--- src/rtl/param_alu_top.sv ---
// Push-button ALU: debounced load/execute buttons, 2*WIDTH-bit result, multiplexed hex display.
// Single-cycle ops settle one edge after the press; MUL/DIV take WIDTH extra clocks; presses outside IDLE are dropped.
module param_alu_top #(
    parameter int WIDTH        = 8,
    parameter int DIGITS       = 4,
    parameter int DEBOUNCE_CYC = 250000,
    parameter int REFRESH_DIV  = 50000
) (
    input  logic               Clk,
    input  logic               reset,
    input  logic               pb_a,
    input  logic               pb_b,
    input  logic               pb_op,
    input  logic [WIDTH-1:0]   sw,
    output logic [WIDTH-1:0]   LED,
    output logic [DIGITS-1:0]  AN_SEL,
    output logic [6:0]         seven_seg_out,
    output logic               busy,
    output logic               result_valid,
    output logic [4:0]         flags
);

    localparam int RW  = 2 * WIDTH;
    localparam int DBW = $clog2(DEBOUNCE_CYC + 1);
    localparam int RFW = (REFRESH_DIV > 1) ? $clog2(REFRESH_DIV) : 1;
    localparam int DGW = (DIGITS > 1) ? $clog2(DIGITS) : 1;
    localparam int STW = $clog2(WIDTH);

    localparam logic [DBW-1:0] DB_MAX  = DBW'(DEBOUNCE_CYC);
    localparam logic [RFW-1:0] RF_LAST = RFW'(REFRESH_DIV - 1);
    localparam logic [DGW-1:0] DG_LAST = DGW'(DIGITS - 1);
    localparam logic [STW-1:0] ST_LAST = STW'(WIDTH - 1);

    localparam logic [3:0] OP_ADD = 4'd0, OP_SUB = 4'd1, OP_AND = 4'd2, OP_OR  = 4'd3,
                           OP_XOR = 4'd4, OP_NOT = 4'd5, OP_SHL = 4'd6, OP_SHR = 4'd7,
                           OP_MUL = 4'd8, OP_DIV = 4'd9;

    typedef enum logic [1:0] {IDLE, EXEC, DONE} state_t;

    // Button conditioning: index 0 = pb_a, 1 = pb_b, 2 = pb_op
    logic [2:0]     sync1_q, sync1_d, sync2_q, sync2_d, lvl_q, lvl_d, prev_q, prev_d, press;
    logic [DBW-1:0] dbc_q [3];
    logic [DBW-1:0] dbc_d [3];

    state_t           state_q, state_d;
    logic [WIDTH-1:0] a_q, a_d, b_q, b_d, led_q, led_d, work_c_q, work_c_d;
    logic [RW-1:0]    result_q, result_d, work_a_q, work_a_d, work_b_q, work_b_d;
    logic [4:0]       flags_q, flags_d;
    logic [3:0]       op_q, op_d;
    logic [STW-1:0]   step_q, step_d;
    logic [RFW-1:0]   rf_cnt_q, rf_cnt_d;
    logic [DGW-1:0]   digit_q, digit_d;

    always_comb begin
        sync1_d = {pb_op, pb_b, pb_a};
        sync2_d = sync1_q;
        prev_d  = lvl_q;
        lvl_d   = '0;
        for (int i = 0; i < 3; i++) begin
            dbc_d[i] = '0;
            if (sync2_q[i]) begin
                dbc_d[i] = (dbc_q[i] == DB_MAX) ? DB_MAX : dbc_q[i] + 1'b1;
                lvl_d[i] = (dbc_d[i] == DB_MAX);
            end
        end
        press = lvl_q & ~prev_q;
    end

    logic [WIDTH:0] add_sum, sub_diff;
    logic [RW-1:0]  alu_res;
    logic [4:0]     alu_flags;

    always_comb begin
        add_sum   = {1'b0, a_q} + {1'b0, b_q};
        sub_diff  = {1'b0, a_q} - {1'b0, b_q};
        alu_res   = '0;
        alu_flags = '0;
        case (sw[3:0])
            OP_ADD: begin
                alu_res      = {{WIDTH{1'b0}}, add_sum[WIDTH-1:0]};
                alu_flags[1] = add_sum[WIDTH];
                alu_flags[2] = (a_q[WIDTH-1] == b_q[WIDTH-1]) && (add_sum[WIDTH-1] != a_q[WIDTH-1]);
            end
            OP_SUB: begin
                alu_res      = {{WIDTH{1'b0}}, sub_diff[WIDTH-1:0]};
                alu_flags[1] = sub_diff[WIDTH];
                alu_flags[2] = (a_q[WIDTH-1] != b_q[WIDTH-1]) && (sub_diff[WIDTH-1] != a_q[WIDTH-1]);
            end
            OP_AND:  alu_res = {{WIDTH{1'b0}}, a_q & b_q};
            OP_OR:   alu_res = {{WIDTH{1'b0}}, a_q | b_q};
            OP_XOR:  alu_res = {{WIDTH{1'b0}}, a_q ^ b_q};
            OP_NOT:  alu_res = {{WIDTH{1'b0}}, ~a_q};
            OP_SHL:  alu_res = {{WIDTH{1'b0}}, a_q << 1};
            OP_SHR:  alu_res = {{WIDTH{1'b0}}, a_q >> 1};
            default: alu_flags[4] = 1'b1;
        endcase
        alu_flags[0] = (alu_res == '0);
    end

    // One iteration of shift-add multiply and restoring divide on the work registers
    logic [RW-1:0]    mul_acc_n, fin;
    logic [WIDTH:0]   div_shift, div_trial;
    logic [WIDTH-1:0] div_rem_n, div_quo_n;

    always_comb begin
        mul_acc_n = work_c_q[0] ? work_a_q + work_b_q : work_a_q;
        div_shift = {work_a_q[WIDTH-1:0], work_c_q[WIDTH-1]};
        div_trial = div_shift - {1'b0, b_q};
        if (!div_trial[WIDTH]) begin
            div_rem_n = div_trial[WIDTH-1:0];
            div_quo_n = {work_c_q[WIDTH-2:0], 1'b1};
        end else begin
            div_rem_n = div_shift[WIDTH-1:0];
            div_quo_n = {work_c_q[WIDTH-2:0], 1'b0};
        end
    end

    always_comb begin
        state_d  = state_q;
        a_d      = a_q;
        b_d      = b_q;
        led_d    = led_q;
        result_d = result_q;
        flags_d  = flags_q;
        op_d     = op_q;
        work_a_d = work_a_q;
        work_b_d = work_b_q;
        work_c_d = work_c_q;
        step_d   = step_q;
        fin      = '0;
        case (state_q)
            IDLE: begin
                if (press[0]) begin
                    a_d   = sw;
                    led_d = sw;
                end else if (press[1]) begin
                    b_d   = sw;
                    led_d = sw;
                end else if (press[2]) begin
                    op_d = sw[3:0];
                    if (sw[3:0] == OP_MUL) begin
                        work_a_d = '0;
                        work_b_d = {{WIDTH{1'b0}}, a_q};
                        work_c_d = b_q;
                        step_d   = '0;
                        state_d  = EXEC;
                    end else if (sw[3:0] == OP_DIV && b_q != '0) begin
                        work_a_d = '0;
                        work_c_d = a_q;
                        step_d   = '0;
                        state_d  = EXEC;
                    end else if (sw[3:0] == OP_DIV) begin
                        result_d = {a_q, {WIDTH{1'b1}}};
                        flags_d  = 5'b01000;
                        led_d    = '1;
                        state_d  = DONE;
                    end else begin
                        result_d = alu_res;
                        flags_d  = alu_flags;
                        led_d    = alu_res[WIDTH-1:0];
                        state_d  = DONE;
                    end
                end
            end
            EXEC: begin
                step_d = step_q + 1'b1;
                if (op_q == OP_MUL) begin
                    work_a_d = mul_acc_n;
                    work_b_d = work_b_q << 1;
                    work_c_d = work_c_q >> 1;
                    fin      = mul_acc_n;
                end else begin
                    work_a_d = {{WIDTH{1'b0}}, div_rem_n};
                    work_c_d = div_quo_n;
                    fin      = {div_rem_n, div_quo_n};
                end
                if (step_q == ST_LAST) begin
                    result_d = fin;
                    flags_d  = {4'b0000, fin == '0};
                    led_d    = fin[WIDTH-1:0];
                    state_d  = DONE;
                end
            end
            DONE:    state_d = IDLE;
            default: state_d = IDLE;
        endcase
    end

    logic [4*DIGITS-1:0] disp;
    logic [3:0]          nibble;

    always_comb begin
        rf_cnt_d = rf_cnt_q + 1'b1;
        digit_d  = digit_q;
        if (rf_cnt_q == RF_LAST) begin
            rf_cnt_d = '0;
            digit_d  = (digit_q == DG_LAST) ? '0 : digit_q + 1'b1;
        end
        disp = '0;
        for (int i = 0; i < 4 * DIGITS; i++) begin
            if (i < RW) disp[i] = result_q[i];
        end
        nibble = '0;
        AN_SEL = '1;
        for (int i = 0; i < DIGITS; i++) begin
            if (digit_q == DGW'(i)) begin
                nibble    = disp[i*4 +: 4];
                AN_SEL[i] = 1'b0;
            end
        end
        case (nibble)
            4'h0: seven_seg_out = 7'b1000000;
            4'h1: seven_seg_out = 7'b1111001;
            4'h2: seven_seg_out = 7'b0100100;
            4'h3: seven_seg_out = 7'b0110000;
            4'h4: seven_seg_out = 7'b0011001;
            4'h5: seven_seg_out = 7'b0010010;
            4'h6: seven_seg_out = 7'b0000010;
            4'h7: seven_seg_out = 7'b1111000;
            4'h8: seven_seg_out = 7'b0000000;
            4'h9: seven_seg_out = 7'b0010000;
            4'hA: seven_seg_out = 7'b0001000;
            4'hB: seven_seg_out = 7'b0000011;
            4'hC: seven_seg_out = 7'b1000110;
            4'hD: seven_seg_out = 7'b0100001;
            4'hE: seven_seg_out = 7'b0000110;
            default: seven_seg_out = 7'b0001110;
        endcase
    end

    always_ff @(posedge Clk) begin
        if (reset) begin
            sync1_q  <= '0;
            sync2_q  <= '0;
            lvl_q    <= '0;
            prev_q   <= '0;
            for (int i = 0; i < 3; i++) dbc_q[i] <= '0;
            state_q  <= IDLE;
            a_q      <= '0;
            b_q      <= '0;
            led_q    <= '0;
            result_q <= '0;
            flags_q  <= '0;
            op_q     <= '0;
            work_a_q <= '0;
            work_b_q <= '0;
            work_c_q <= '0;
            step_q   <= '0;
            rf_cnt_q <= '0;
            digit_q  <= '0;
        end else begin
            sync1_q  <= sync1_d;
            sync2_q  <= sync2_d;
            lvl_q    <= lvl_d;
            prev_q   <= prev_d;
            for (int i = 0; i < 3; i++) dbc_q[i] <= dbc_d[i];
            state_q  <= state_d;
            a_q      <= a_d;
            b_q      <= b_d;
            led_q    <= led_d;
            result_q <= result_d;
            flags_q  <= flags_d;
            op_q     <= op_d;
            work_a_q <= work_a_d;
            work_b_q <= work_b_d;
            work_c_q <= work_c_d;
            step_q   <= step_d;
            rf_cnt_q <= rf_cnt_d;
            digit_q  <= digit_d;
        end
    end

    assign LED          = led_q;
    assign flags        = flags_q;
    assign busy         = (state_q == EXEC);
    assign result_valid = (state_q == DONE);

endmodule

--- config.mk ---
export PLATFORM = ihp-sg13g2
export DESIGN_NAME = param_alu_top
export DESIGN_NICKNAME = d
export VERILOG_FILES = /design/src/rtl/param_alu_top.sv
export SDC_FILE = /design/constraint.sdc
export NUM_CORES = 1
export LEC_CHECK = 0
export BUFFER_PORTS_ARGS = -buffer_cell sg13g2_buf_2
export CORE_MARGIN = 25
export CORE_UTILIZATION = 30
export CTS_BUF_LIST = sg13g2_buf_4 sg13g2_buf_8
export DETAILED_ROUTE_END_ITERATION = 6
export PLACE_DENSITY = 0.42
export SLEW_MARGIN = 20
export SYNTH_ARGS = -nofsm -noshare
export SYNTH_HDL_FRONTEND = slang
export SYNTH_SLANG_ARGS = --single-unit
export TNS_END_PERCENT = 5
--- constraint.sdc ---
create_clock -name Clk -period 2.02 [get_ports Clk]
set_clock_uncertainty 0.2 [all_clocks]
set_input_delay 0.303 -clock Clk [delete_from_list [all_inputs] [get_ports Clk]]
set_output_delay 0.303 -clock Clk [all_outputs]
set_load 0.05 [all_outputs]
# == Word-level counts from Yosys, hierarchy flattened ==
# Memories as Yosys holds them, arrays and structs flattened.
# Cells that the tools add are included.
# word_totals
regBits,124
ram_bits,54
romBits,112
in_bits,13
wordCells,193
n_memories,2
# memory_table
name,depth,width,rd,rd_ports_with_merged_regs,wr,line,source
(no name shown),16,7,1,0,0,211,case (nibble)
dbc_q,3,18,3,0,3,42,logic [DBW-1:0] dbc_q [3];
# op_classes
add_sub_neg,10
eq_ne,39
n_mux,86
bitwise,14
n_reduce_logical,23
# ops
cell,count
$mux 16,21
$mux 18,9
$mux 8,14
$eq 18x18->1 const B,6
$pmux 16 s2,3
$pmux 8 s8,1
$add 18x1->18 const B,3
$mux 5,7
$logic_not 16->1,2
$pmux 8 s2,2
$add 16x1->16 const B,1
$add 16x16->16,1
$eq 16x16->1 const B,1
$eq 4x3->1 const B,4
$mux 4,4
$mux 3,5
$mux 2,7
$eq 4x4->1 const B,3
$ne 2x2->1 const B,6
$ne 4x4->1 const B,3
$pmux 5 s2,1
$reduce_and 5->1,2
$add 8x8->9,1
$mux 1,9
35 further kinds,56

# == Logic depth before layout (Yosys ltp) ==
# Gate-level depths: netlist of the first run.
# depth
word_depth,11
ltp_mapped,15
depth_no_buf,11

# == Worst setup path before layout of the first run ==
# No wires, ideal clock.
# synth_timing
kind,flip-flop to flip-flop
start,register work_a_q[0]
end,"register flags_q[0], in the netlist flags[0]"
arrival_time_ps,1902
path_slack_ps,-199
path_stages_with_launch,16
synth_period_minus_slack_ps,2219
path_cell_list,dfrbpq_1 buf_16 a22oi_1 o21ai_1 buf_4 a21oi_2 a221oi_1 buf_4 nand4_1 a21oi_1 or4_1 buf_4 mux2_1 a221oi_1 and4_1 a21o_1
# synth_between
elab_chain_cells,7
elab_cells_between_ends,10
cone_classes,add/sub (2); mux (7); reduce/logical (1)
# synth_lines
item,line,source
from (decl),47,"logic [RW-1:0] result_q, result_d, work_a_q, work_a_d, work_b_q, work_b_d;"
from (signal assigned),264,work_a_q <= work_a_d;
$add 16x16->16 or $sub 9x8->9 (tied branches),"106, 108",
$mux 16 (tied with other cells),106,mul_acc_n = work_c_q[0] ? work_a_q + work_b_q : work_a_q;
$mux 16 (*),167,if (op_q == OP_MUL) begin
$mux 16 (*),131,case (state_q)
$logic_not 16->1 (*),179,"flags_d = {4'b0000, fin == '0};"
$mux 5 (*),177,if (step_q == ST_LAST) begin
$pmux 5 s2 (*),131,
to (signal assigned),262,flags_q <= flags_d;
to (decl),48,"logic [4:0] flags_q, flags_d;"
# Every way passes the cells marked *; elsewhere a longest branch is shown, timed or not. The select of a mux whose other input is x is not followed.
# A chain may end at the register's enable or synchronous reset.

# == Final worst setup path of the first run ==
# layout_timing
start,register b_q[2]
end,"register flags_q[0], in the netlist flags[0]"
# layout_between
elab_chain_cells,10
elab_cells_between_ends,25
cone_classes,add/sub (3); eq/ne (1); mux (13); bitwise (3); reduce/logical (5)
# layout_lines
item,line,source
from (decl),46,"logic [WIDTH-1:0] a_q, a_d, b_q, b_d, led_q, led_d, work_c_q, work_c_d;"
from (signal assigned),240,b_q <= '0;
from (signal assigned),259,b_q <= b_d;
$sub 8x8->9 (tied with other cells),75,"sub_diff = {1'b0, a_q} - {1'b0, b_q};"
$pmux 8 s8,78,case (sw[3:0])
$logic_not 16->1,97,alu_flags[0] = (alu_res == '0);
$mux 5,152,end else if (sw[3:0] == OP_DIV) begin
$mux 5,147,end else if (sw[3:0] == OP_DIV && b_q != '0) begin
$mux 5,141,if (sw[3:0] == OP_MUL) begin
$mux 5,139,end else if (press[2]) begin
$mux 5,136,end else if (press[1]) begin
$mux 5,133,if (press[0]) begin
$pmux 5 s2,131,
# Several ways; a longest one is shown, not always the timed one. The select of a mux whose other input is x is not followed.

==> results of run 1 <==
## synth_stat cells, types with 2 or more instances
master      n
nor2_1    242
a21o_1     20
and4_1      9
or2_1      15
and3_1     12
nand2_1   178
nand3_1    75
mux4_1      4
nand3b_1   12
nand2b_1   38
xor2_1     38
a21oi_1   146
buf_2      20
inv_1      65
or3_1      10
mux2_2      2
nand4_1    30
nor4_2      3
nor2_2      4
mux2_1     21
nor3_1     54
buf_8       9
dfrbpq_1  178
buf_4      15
o21ai_1   126
buf_1     109
a22oi_1    30
xnor2_1    62
or4_1       2
nor2b_1    40
nor4_1     19
a21oi_2     4
and2_1     31
a221oi_1   21
## worst reg2reg max path: stages (launching register included)
cell and delay [ns]:
dfrbpq_1 0.22, nor4_1 0.17, and4_1 0.26, o21ai_1 0.11
a21o_1 0.16, a221oi_1 0.19, nand4_1 0.18, nor3_1 0.13
nand4_1 0.14, a221oi_1 0.11, and4_1 0.16, a21o_1 0.10
## power groups by stage
stage / registers [mW] / clock network (mW) / logic (mW)
3_5_place_dp: 4.83 / 0 / 0.201
2_1_floorplan: 4.83 / 0 / 0.117
3_3_place_gp: 4.83 / 0 / 0.203
4_1_cts: 4.79 / 3.03 / 0.212
5_1_grt: 4.78 / 3.19 / 0.245
6_report: 4.79 / 2.95 / 0.217
## metal layers
| metal | global-route usage, % | routed length (µm) | up-vias |
|---|---|---|---|
| Metal3 | 11.7 | 25700 | 248 |
| Metal2 | 17.0 | 29700 | 5541 |
| Metal4 | 0.0994 | 1500 | 2 |
| Metal5 | 0 | 3 | - |
| Metal1 | - | - | 6651 |
## area by class of cell
cell class | count | area [µm²] | share of cell area [%]
Timing Repair Buffer | 476 | 4090 | 14.6
Sequential cell | 178 | 8730 | 31.2
Clock buffer | 49 | 1160 | 4.13
Clock inverter | 14 | 76.2 | 0.272
Multi-Input combinational cell | 1253 | 12300 | 43.9
Tie cell | 178 | 1290 | 4.62
Inverter | 65 | 357 | 1.28
## final timing paths
check	from	end	slack, ns	cells past startpoint
worst min register to register	sync1_q[1]$_SDFF_PP0_	sync2_q[1]$_SDFF_PP0_	0.06	1
worst max-delay path	b_q[2]$_SDFFE_PP0P_	flags[0]$_SDFFE_PP0P_	-0.23	11
worst min-delay path	sync1_q[1]$_SDFF_PP0_	sync2_q[1]$_SDFF_PP0_	0.06	1
worst max register to register	b_q[2]$_SDFFE_PP0P_	flags[0]$_SDFFE_PP0P_	-0.23	11
## state kept, by name (all words and copies together) (netlist names), 4 cells and up
register / cells
LED: 8
a_q: 8
b_q: 8
op_q: 4
work_b_q: 16
dbc_q: 54
disp: 16
rf_cnt_q: 16
work_a_q: 16
flags: 5
work_c_q: 8
## cell families after synthesis
family,after synthesis
AND/OR/NAND/NOR,778
AO/OA/AOI/OAI,348
flip-flops,178
buffers and inverters,219
multiplexers,27
XOR/XNOR,100
other,1
## per-stage QoR
stage | hold WS [ns] | cells | area (µm²) | power (mW) | TNS [ns]
detailed placement | 0.0486 | 2127 | 26200 | 5.03 | -4.29
global route | 0.0656 | 2213 | 28000 | 8.22 | -8.84
global placement | 0.0479 | 2127 | 26200 | 5.03 | -4.93
finish | 0.0569 | 2213 | 28000 | 7.96 | -2.24
floorplan | 0.0464 | 1828 | 23900 | 4.95 | -0.146
CTS | 0.0592 | 2209 | 27800 | 8.03 | -2.37
## repair_timing
action,in CTS,in global routing
gates resized for setup,43,43
pin swaps,30,36
setup endpoints to repair,45,75
setup buffers,11,7
endpoints found under the hold margin,8,0
hold buffers,8,0
==> impl_metrics.json, run 1 <==
{
  "status": "finished with violations",
  "violations": "fanout limit, setup timing",
  "grt_pass1_vias": 12700,
  "yosysTopAreaCell": "dfrbpq_1",
  "syn_to_final_growth_pct": 23.7,
  "worst-path-max-fanout": 6,
  "ys_seq_area_share_pct": 38.6,
  "power.internal_mw": 6.65,
  "fill_cells": 4999,
  "die_area_um2": 105000,
  "wl_per_cell_um": 25.7,
  "clockBufferDepth": 3,
  "final_common_cell": "buf_1",
  "avgSynthCellArea_um2": 13.7,
  "clk_latency_ns": 0.33,
  "critPathCaptureType": "flop",
  "drive_above_1_share_pct": 11.2,
  "layout_common_cells": "buf_1, nor2_1, tiehi, nand2_1, dfrbpq_1",
  "p_per_area_nw_per_um2": 284,
  "post-dp-hpwl_um": 45600,
  "synthFlopType": "dfrbpq_1",
  "synth_comb_area_leader": "simple AND/OR/NAND/NOR gates",
  "diodes": 0,
  "ys_warn_count": 2,
  "final_nets": 2214,
  "report.final.setup_viol": 24,
  "synthSimpleGateAreaFrac_pct": 29.3,
  "final_util_pct": 37.5,
  "grt_remaining_overflow": 0,
  "synth_top_area_share_pct": 38.6,
  "drc": 0,
  "cts_made_buffers": 49,
  "taps": 0,
  "synth_cell_types": 41,
  "die_w_um": 325,
  "startpoint_type": "flop",
  "fp.dieH_um": 325,
  "port_buffers": 38,
  "syn_inst": 1651,
  "clockPowerShare_pct": 37.1,
  "cts_root_buf": "buf_8",
  "routed_wl_um": 56900,
  "combPwrFrac_pct": 2.7,
  "clkTransAtPathRegs_ns": 0.03,
  "crit_type": "reg -> reg",
  "slew_headroom_pct": 88.0,
  "worst_pin_slew_ns": 0.302,
  "rsz0062_at_grt": "true",
  "p_seq_share_pct": 60.2,
  "synthXorXnorAreaFrac_pct": 6.42,
  "grt_max_degree": 17,
  "synth.cell_area_um2": 22600,
  "grt_pass1_wl_um": 87300,
  "htree_levels": 5,
  "worst_slack_ns": -0.231,
  "cp_cell_sequence": "nor4_1, and4_1, o21ai_1, a21o_1, a221oi_1, nand4_1, nor3_1, nand4_1, a221oi_1, and4_1, a21o_1",
  "ys_seq_elements": 178,
  "cp_data_required_time_ns": 2.03,
  "cp_slowest_cell": "and4_1",
  "via_count": 12400,
  "start_util_pct": 30.3,
  "drv_cap": 0,
  "final.min_clock_period_ns": 2.25,
  "critical-path-top-delay-family": "simple AND/OR/NAND/NOR gates",
  "grt.total_usage_pct": 7.08,
  "coreArea_um2": 74600,
  "switching_share_pct": 16.3,
  "min_path_type": "reg -> reg",
  "ir_drop_v": 0.00772,
  "vias_per_cell": 5.62,
  "synth_mux_area_share_pct": 2.54,
  "finalMaxSlewViolations": 0,
  "firstDrtPassIters": 4,
  "critPathBufInv": 0,
  "synth_area_leaders": "dfrbpq_1, nor2_1, a21oi_1",
  "fin_crit_sh_pct": 111,
  "arrival_ns": 2.26,
  "p_sw_mw": 1.30,
  "drv_fanout": 1,
  "place_ws_ns": -0.254,
  "ant_nets": 0,
  "fmax_mhz": 444,
  "place.gp.congestion": 0.473,
  "synth_compound_area_share_pct": 15.1,
  "clkSinkCount": 178,
  "drt_iter0_drc": 595,
  "cts_tree": "built",
  "placementRows": 72,
  "pin_count": 39,
  "p_leak_nw": 2990,
  "grt_antenna_before_repair": 0,
  "slowest_delay_ns": 0.26,
  "hold_viol_final": 0
}
(Power assumes the default switching activity.)
==> run 2, diff against run 1 <==
--- a/config.mk
+++ b/config.mk
@@ -15,4 +15,3 @@
 export SYNTH_ARGS = -nofsm -noshare
 export SYNTH_HDL_FRONTEND = slang
 export SYNTH_SLANG_ARGS = --single-unit
-export TNS_END_PERCENT = 5
==> run 2 against run 1 <==
Net effect:
- the flow still finishes with violations (fanout limit, setup timing)
- flip-flop and latch count is the same
- power is essentially flat
- clock power barely moved
- sequential power hardly changed
- final cell count up 1.7%
- die area unchanged
- largest power group unchanged
==> impl_metrics.json, run 2 (same netlist as run 1, synthesis figures left out) <==
{
  "port_buffers": 38,
  "min_path_type": "reg -> reg",
  "p_per_area_nw_per_um2": 278,
  "regMostFlops": "dbc_q",
  "clockPowerShare_pct": 37.1,
  "ant_nets": 0,
  "finalMaxSlewViolations": 0,
  "p_leak_nw": 2960,
  "cts_made_buffers": 49,
  "grt_antenna_before_repair": 0,
  "wl_per_cell_um": 25.7,
  "power.internal_mw": 6.66,
  "p_seq_share_pct": 60.1,
  "taps": 0,
  "rrSetupSlack_ns": -0.19,
  "fill_cells": 4982,
  "drc": 0,
  "htree_levels": 5,
  "min-delay-start": "sync1_q[1]$_SDFF_PP0_",
  "hold_viol_final": 0,
  "violations": "fanout limit, setup timing",
  "clk_latency_ns": 0.33,
  "cp_data_required_time_ns": 2.03,
  "crit_type": "reg -> reg",
  "cp_cell_sequence": "a22oi_1, o21ai_1, buf_2, a21o_1, a21oi_2, buf_1, o21ai_1, a221oi_1, buf_2, nand3b_1, mux2_1, a221oi_1, and4_1, a21o_1",
  "fmax_mhz": 452,
  "die_w_um": 325,
  "arrival_ns": 2.23,
  "whs_path_depth": 1,
  "power_mw": 7.96,
  "switching_share_pct": 16.4,
  "post-dp-hpwl_um": 45600,
  "pin_count": 39,
  "place.gp.congestion": 0.473,
  "critPathCaptureType": "flop",
  "final_common_cell": "buf_1",
  "via_count": 12600,
  "drive_above_1_share_pct": 14.4,
  "largest_reg_flops": 54,
  "coreArea_um2": 74600,
  "final_nets": 2251,
  "syn_to_final_growth_pct": 26.6,
  "clockBufferDepth": 3,
  "holdPathEnd": "sync2_q[1]$_SDFF_PP0_",
  "place_ws_ns": -0.254,
  "status": "finished with violations",
  "startpoint_type": "flop",
  "diodes": 0,
  "fp.dieH_um": 325,
  "die_area_um2": 105000,
  "clkTransAtPathRegs_ns": 0.04,
  "worst-path-max-fanout": 6,
  "drt_iter0_drc": 609,
  "slowest_delay_ns": 0.20,
  "regToRegStartpoint": "work_a_q[1]$_SDFFE_PP0P_",
  "r2r_end": "flags[0]$_SDFFE_PP0P_",
  "grt_remaining_overflow": 0,
  "worst_slack_ns": -0.195,
  "fin_crit_sh_pct": 110,
  "firstDrtPassIters": 4,
  "drv_fanout": 1,
  "layout_common_cells": "buf_1, nor2_1, tiehi, nand2_1, dfrbpq_1",
  "final.min_clock_period_ns": 2.21,
  "grt_pass1_wl_um": 87700,
  "p_sw_mw": 1.30,
  "r2r_cells": 14,
  "cts_tree": "built",
  "combPwrFrac_pct": 2.8,
  "grt_max_degree": 17,
  "cp_slowest_cell": "dfrbpq_2",
  "clkSinkCount": 178,
  "grt.total_usage_pct": 7.11,
  "placementRows": 72,
  "fin_setup_tns_ns": -2.22,
  "report.final.setup_viol": 24,
  "drv_cap": 0,
  "rsz0062_at_grt": "true",
  "cts_root_buf": "buf_8",
  "vias_per_cell": 5.62,
  "ir_drop_v": 0.00732,
  "start_util_pct": 30.3,
  "final_util_pct": 38.4,
  "worst_pin_slew_ns": 0.318,
  "routed_wl_um": 57800,
  "grt_pass1_vias": 12800,
  "slew_headroom_pct": 87.3
}
## run 2: worst max-delay path by stage
stage	startpoint	to	slack, ns	depth (start not counted)
2_1_floorplan	work_a_q[0]$_SDFFE_PP0P_	flags[0]$_SDFFE_PP0P_	-0.15	15
3_3_place_gp	a_q[0]$_SDFFE_PP0P_	LED[6]$_SDFFE_PP0P_	-0.28	15
3_5_place_dp	work_a_q[1]$_SDFFE_PP0P_	flags[0]$_SDFFE_PP0P_	-0.25	13
4_1_cts	work_a_q[1]$_SDFFE_PP0P_	flags[0]$_SDFFE_PP0P_	-0.20	13
5_1_grt	work_a_q[1]$_SDFFE_PP0P_	flags[0]$_SDFFE_PP0P_	-0.37	13
6_report	work_a_q[1]$_SDFFE_PP0P_	flags[0]$_SDFFE_PP0P_	-0.19	14
## run 2: through the flow
step	cell area, µm²	instances	hold WS [ns]
detailed placement	26200	2127	0.0486
global route	28600	2250	0.0656
finish	28600	2250	0.0569
CTS	28000	2229	0.0592
floorplan	23900	1828	0.0464
global placement	26200	2127	0.0479
## run 2: layer usage
metal	track usage [%]	vias up	routed length (µm)
Metal2	17.0	5641	30100
Metal5	0	-	29
Metal3	11.8	262	26000
Metal1	-	6727	-
Metal4	0.139	6	1770
## run 2: power by group through the flow
stage	registers, mW	logic, mW	clock network, mW
finish	4.79	0.220	2.95
global route	4.78	0.247	3.19
CTS	4.79	0.213	3.03
detailed placement	4.83	0.201	0
global placement	4.83	0.203	0
floorplan	4.83	0.117	0
## run 2: cell type report
cell class	count	area [µm²]	share of cell area [%]
clock inverters	14	76.2	0.266
repair buffers	513	4490	15.7
multi-input cells	1253	12500	43.7
tie cells	178	1290	4.51
inverters	65	359	1.26
clock buffers	49	1160	4.04
flip-flops and latches	178	8740	30.5
## run 2: critical path, delay by kind of cell, from the launching register on
kind | cells | cell delay, ns
buffers and inverters | 3 | 0.32
and+or+nand+nor | 2 | 0.25
DFF | 1 | 0.20
muxes | 1 | 0.16
AOI/OAI and AO/OA | 8 | 0.96
## run 2: what timing repair did
| item | in CTS | in global routing |
|---|---|---|
| endpoints found under the hold margin | 8 | 0 |
| hold buffers | 8 | 0 |
| setup endpoints to repair | 45 | 68 |
| pin swaps | 59 | 76 |
| resized for setup | 61 | 105 |
| setup buffers | 40 | 28 |
==> run 3, diff against run 2 <==
--- a/config.mk
+++ b/config.mk
@@ -6,11 +6,12 @@
 export NUM_CORES = 1
 export LEC_CHECK = 0
 export BUFFER_PORTS_ARGS = -buffer_cell sg13g2_buf_2
-export CORE_MARGIN = 25
+export CORE_MARGIN = 20
 export CORE_UTILIZATION = 30
 export CTS_BUF_LIST = sg13g2_buf_4 sg13g2_buf_8
 export DETAILED_ROUTE_END_ITERATION = 6
-export PLACE_DENSITY = 0.42
+export HOLD_SLACK_MARGIN = 0.15
+export PLACE_DENSITY = 0.41
 export SLEW_MARGIN = 20
 export SYNTH_ARGS = -nofsm -noshare
 export SYNTH_HDL_FRONTEND = slang
==> constraint.sdc (replaced) <==
create_clock -name Clk -period 2.1 [get_ports Clk]
set_clock_uncertainty 0.2 [all_clocks]
set_input_delay 0.315 -clock Clk [delete_from_list [all_inputs] [get_ports Clk]]
set_output_delay 0.315 -clock Clk [all_outputs]
set_load 0.05 [all_outputs]
==> run 3 against run 2 <==
Net effect:
- power fell by 3.6%
- utilization rose by 0.93 points
- maximum frequency fell by 4.0%
- register-to-register slack barely moved
- largest cell class unchanged
- the run still ends with fanout limit, setup timing unresolved
- final cell count rose by 0.80%
- largest power group unchanged
- first-iteration DRC count rose by 2.5%
- non-clock buffer count rose by 18
- flip-flop and latch count did not move
- global-route usage rose by 0.81 points
- sequential share of layout area fell by 0.31 points
==> impl_metrics.json, run 3 (same netlist as run 1, synthesis figures left out) <==
{
  "status": "finished with violations",
  "violations": "fanout limit, setup timing",
  "seq_area_um2": 8740,
  "grt_antenna_before_repair": 0,
  "post-dp-hpwl_um": 46900,
  "place.gp.congestion": 0.485,
  "hold_viol_final": 0,
  "pin_count": 39,
  "drive_above_1_share_pct": 11.8,
  "final.min_clock_period_ns": 2.31,
  "clockBufferDepth": 3,
  "grt_max_degree": 17,
  "crit_type": "reg -> reg",
  "die_area_um2": 98900,
  "drt_iter0_drc": 624,
  "worst-path-max-fanout": 6,
  "grt.total_usage_pct": 7.92,
  "fp.dieH_um": 315,
  "fill_cells": 4877,
  "slew_headroom_pct": 83.0,
  "p_leak_nw": 2880,
  "start_util_pct": 30.7,
  "rsz0062_at_grt": "true",
  "placed_area_um2": 25800,
  "worst_slack_ns": -0.207,
  "coreArea_um2": 73600,
  "grt_pass1_wl_um": 90600,
  "drv_cap": 0,
  "layout_common_cells": "buf_1, nor2_1, tiehi, nand2_1, dfrbpq_1",
  "ir_drop_v": 0.00974,
  "via_count": 12800,
  "grt_pass1_vias": 13000,
  "taps": 0,
  "startpoint_type": "flop",
  "final_util_pct": 39.3,
  "finalMaxSlewViolations": 0,
  "final_nets": 2269,
  "worst_pin_slew_ns": 0.427,
  "largest_reg_flops": 54,
  "routed_wl_um": 60000,
  "htree_levels": 5,
  "report.final.setup_viol": 15,
  "drc": 0,
  "fin_crit_sh_pct": 110,
  "critPathCaptureType": "flop",
  "multiInputGateArea_um2": 12400,
  "clk_latency_ns": 0.32,
  "firstDrtPassIters": 4,
  "wl_metal3_um": 27300,
  "regMostFlops": "dbc_q",
  "vias_per_cell": 5.66,
  "drt-metal2-wl_um": 30600,
  "grt_remaining_overflow": 0,
  "ant_nets": 0,
  "die_w_um": 315,
  "cts_root_buf": "buf_8",
  "min_path_type": "reg -> reg",
  "port_buffers": 38,
  "arrival_ns": 2.31,
  "syn_to_final_growth_pct": 27.8,
  "cts_tree": "built",
  "cp_data_required_time_ns": 2.11,
  "design_area_um2": 28900,
  "clkTransAtPathRegs_ns": 0.04,
  "top_layer_used": "Metal4",
  "placementRows": 71,
  "dr_wl_metal4_um": 2000,
  "wl_per_cell_um": 26.4,
  "power_mw": 7.68,
  "p_per_area_nw_per_um2": 266,
  "cts_made_buffers": 49,
  "clkSinkCount": 178,
  "drv_fanout": 1,
  "diodes": 0,
  "final_common_cell": "buf_1",
  "fmax_mhz": 433
}
## run 3: stage by stage
step	hold WS (ns)	worst slack (ns)	setup TNS, ns	cells
2_1_floorplan	0.0464	-0.0659	-0.0659	1828
3_3_place_gp	0.0485	-0.311	-2.80	2098
3_5_place_dp	0.0505	-0.321	-3.20	2098
4_1_cts	0.151	-0.175	-0.712	2237
5_1_grt	0.162	-0.337	-4.43	2268
6_report	0.134	-0.207	-1.27	2268
## run 3: final timing paths
path                                 start                      end  slack [ns]  cells past startpoint
setup / recovery  work_a_q[1]$_SDFFE_PP0P_    flags[0]$_SDFFE_PP0P_       -0.21                     15
hold / removal     dbc_q[0][19]$_SDFF_PP0_  dbc_q[0][19]$_SDFF_PP0_        0.13                      2
setup reg to reg  work_a_q[1]$_SDFFE_PP0P_    flags[0]$_SDFFE_PP0P_       -0.21                     15
hold reg to reg    dbc_q[0][19]$_SDFF_PP0_  dbc_q[0][19]$_SDFF_PP0_        0.13                      2
## run 3: per-layer routing
metal,up-vias,track usage (%)
Metal1,6784,-
Metal2,5768,18.9
Metal3,284,13.2
Metal4,0,0.0862
Metal5,-,0
## run 3: critical path, stage by stage (launching register included)
cell	delay, ns
dfrbpq_2	0.20
a22oi_1	0.11
o21ai_1	0.09
buf_2	0.11
a21oi_2	0.12
buf_2	0.12
o21ai_1	0.06
buf_2	0.11
buf_8	0.08
a21oi_2	0.09
buf_1	0.10
mux2_2	0.20
and3_2	0.13
nor4_2	0.15
and4_1	0.22
a21o_1	0.11
## run 3: repair_timing
| item | 4_1_cts | 5_1_grt |
|---|---|---|
| setup buffers | 22 | 34 |
| hold buffers | 56 | 0 |
| endpoints found under the hold margin | 59 | 0 |
| gates resized for setup | 36 | 89 |
| pin swaps | 34 | 63 |
| endpoints found under the setup margin | 35 | 77 |
## run 3: layout make-up
cell class | instances | area share, %
clock buffer | 49 | 4.00
inverter | 65 | 1.24
timing repair buffer | 531 | 16.9
multi-input combinational | 1253 | 42.9
sequential | 178 | 30.2
tie | 178 | 4.47
clock inverter | 14 | 0.264
## run 3: power by group
group	total (mW)	internal (mW)	switching, mW
clock network	2.86	1.73	1.12
registers	4.61	4.60	0.00465
logic	0.217	0.0765	0.140
total	7.68	6.41	1.27
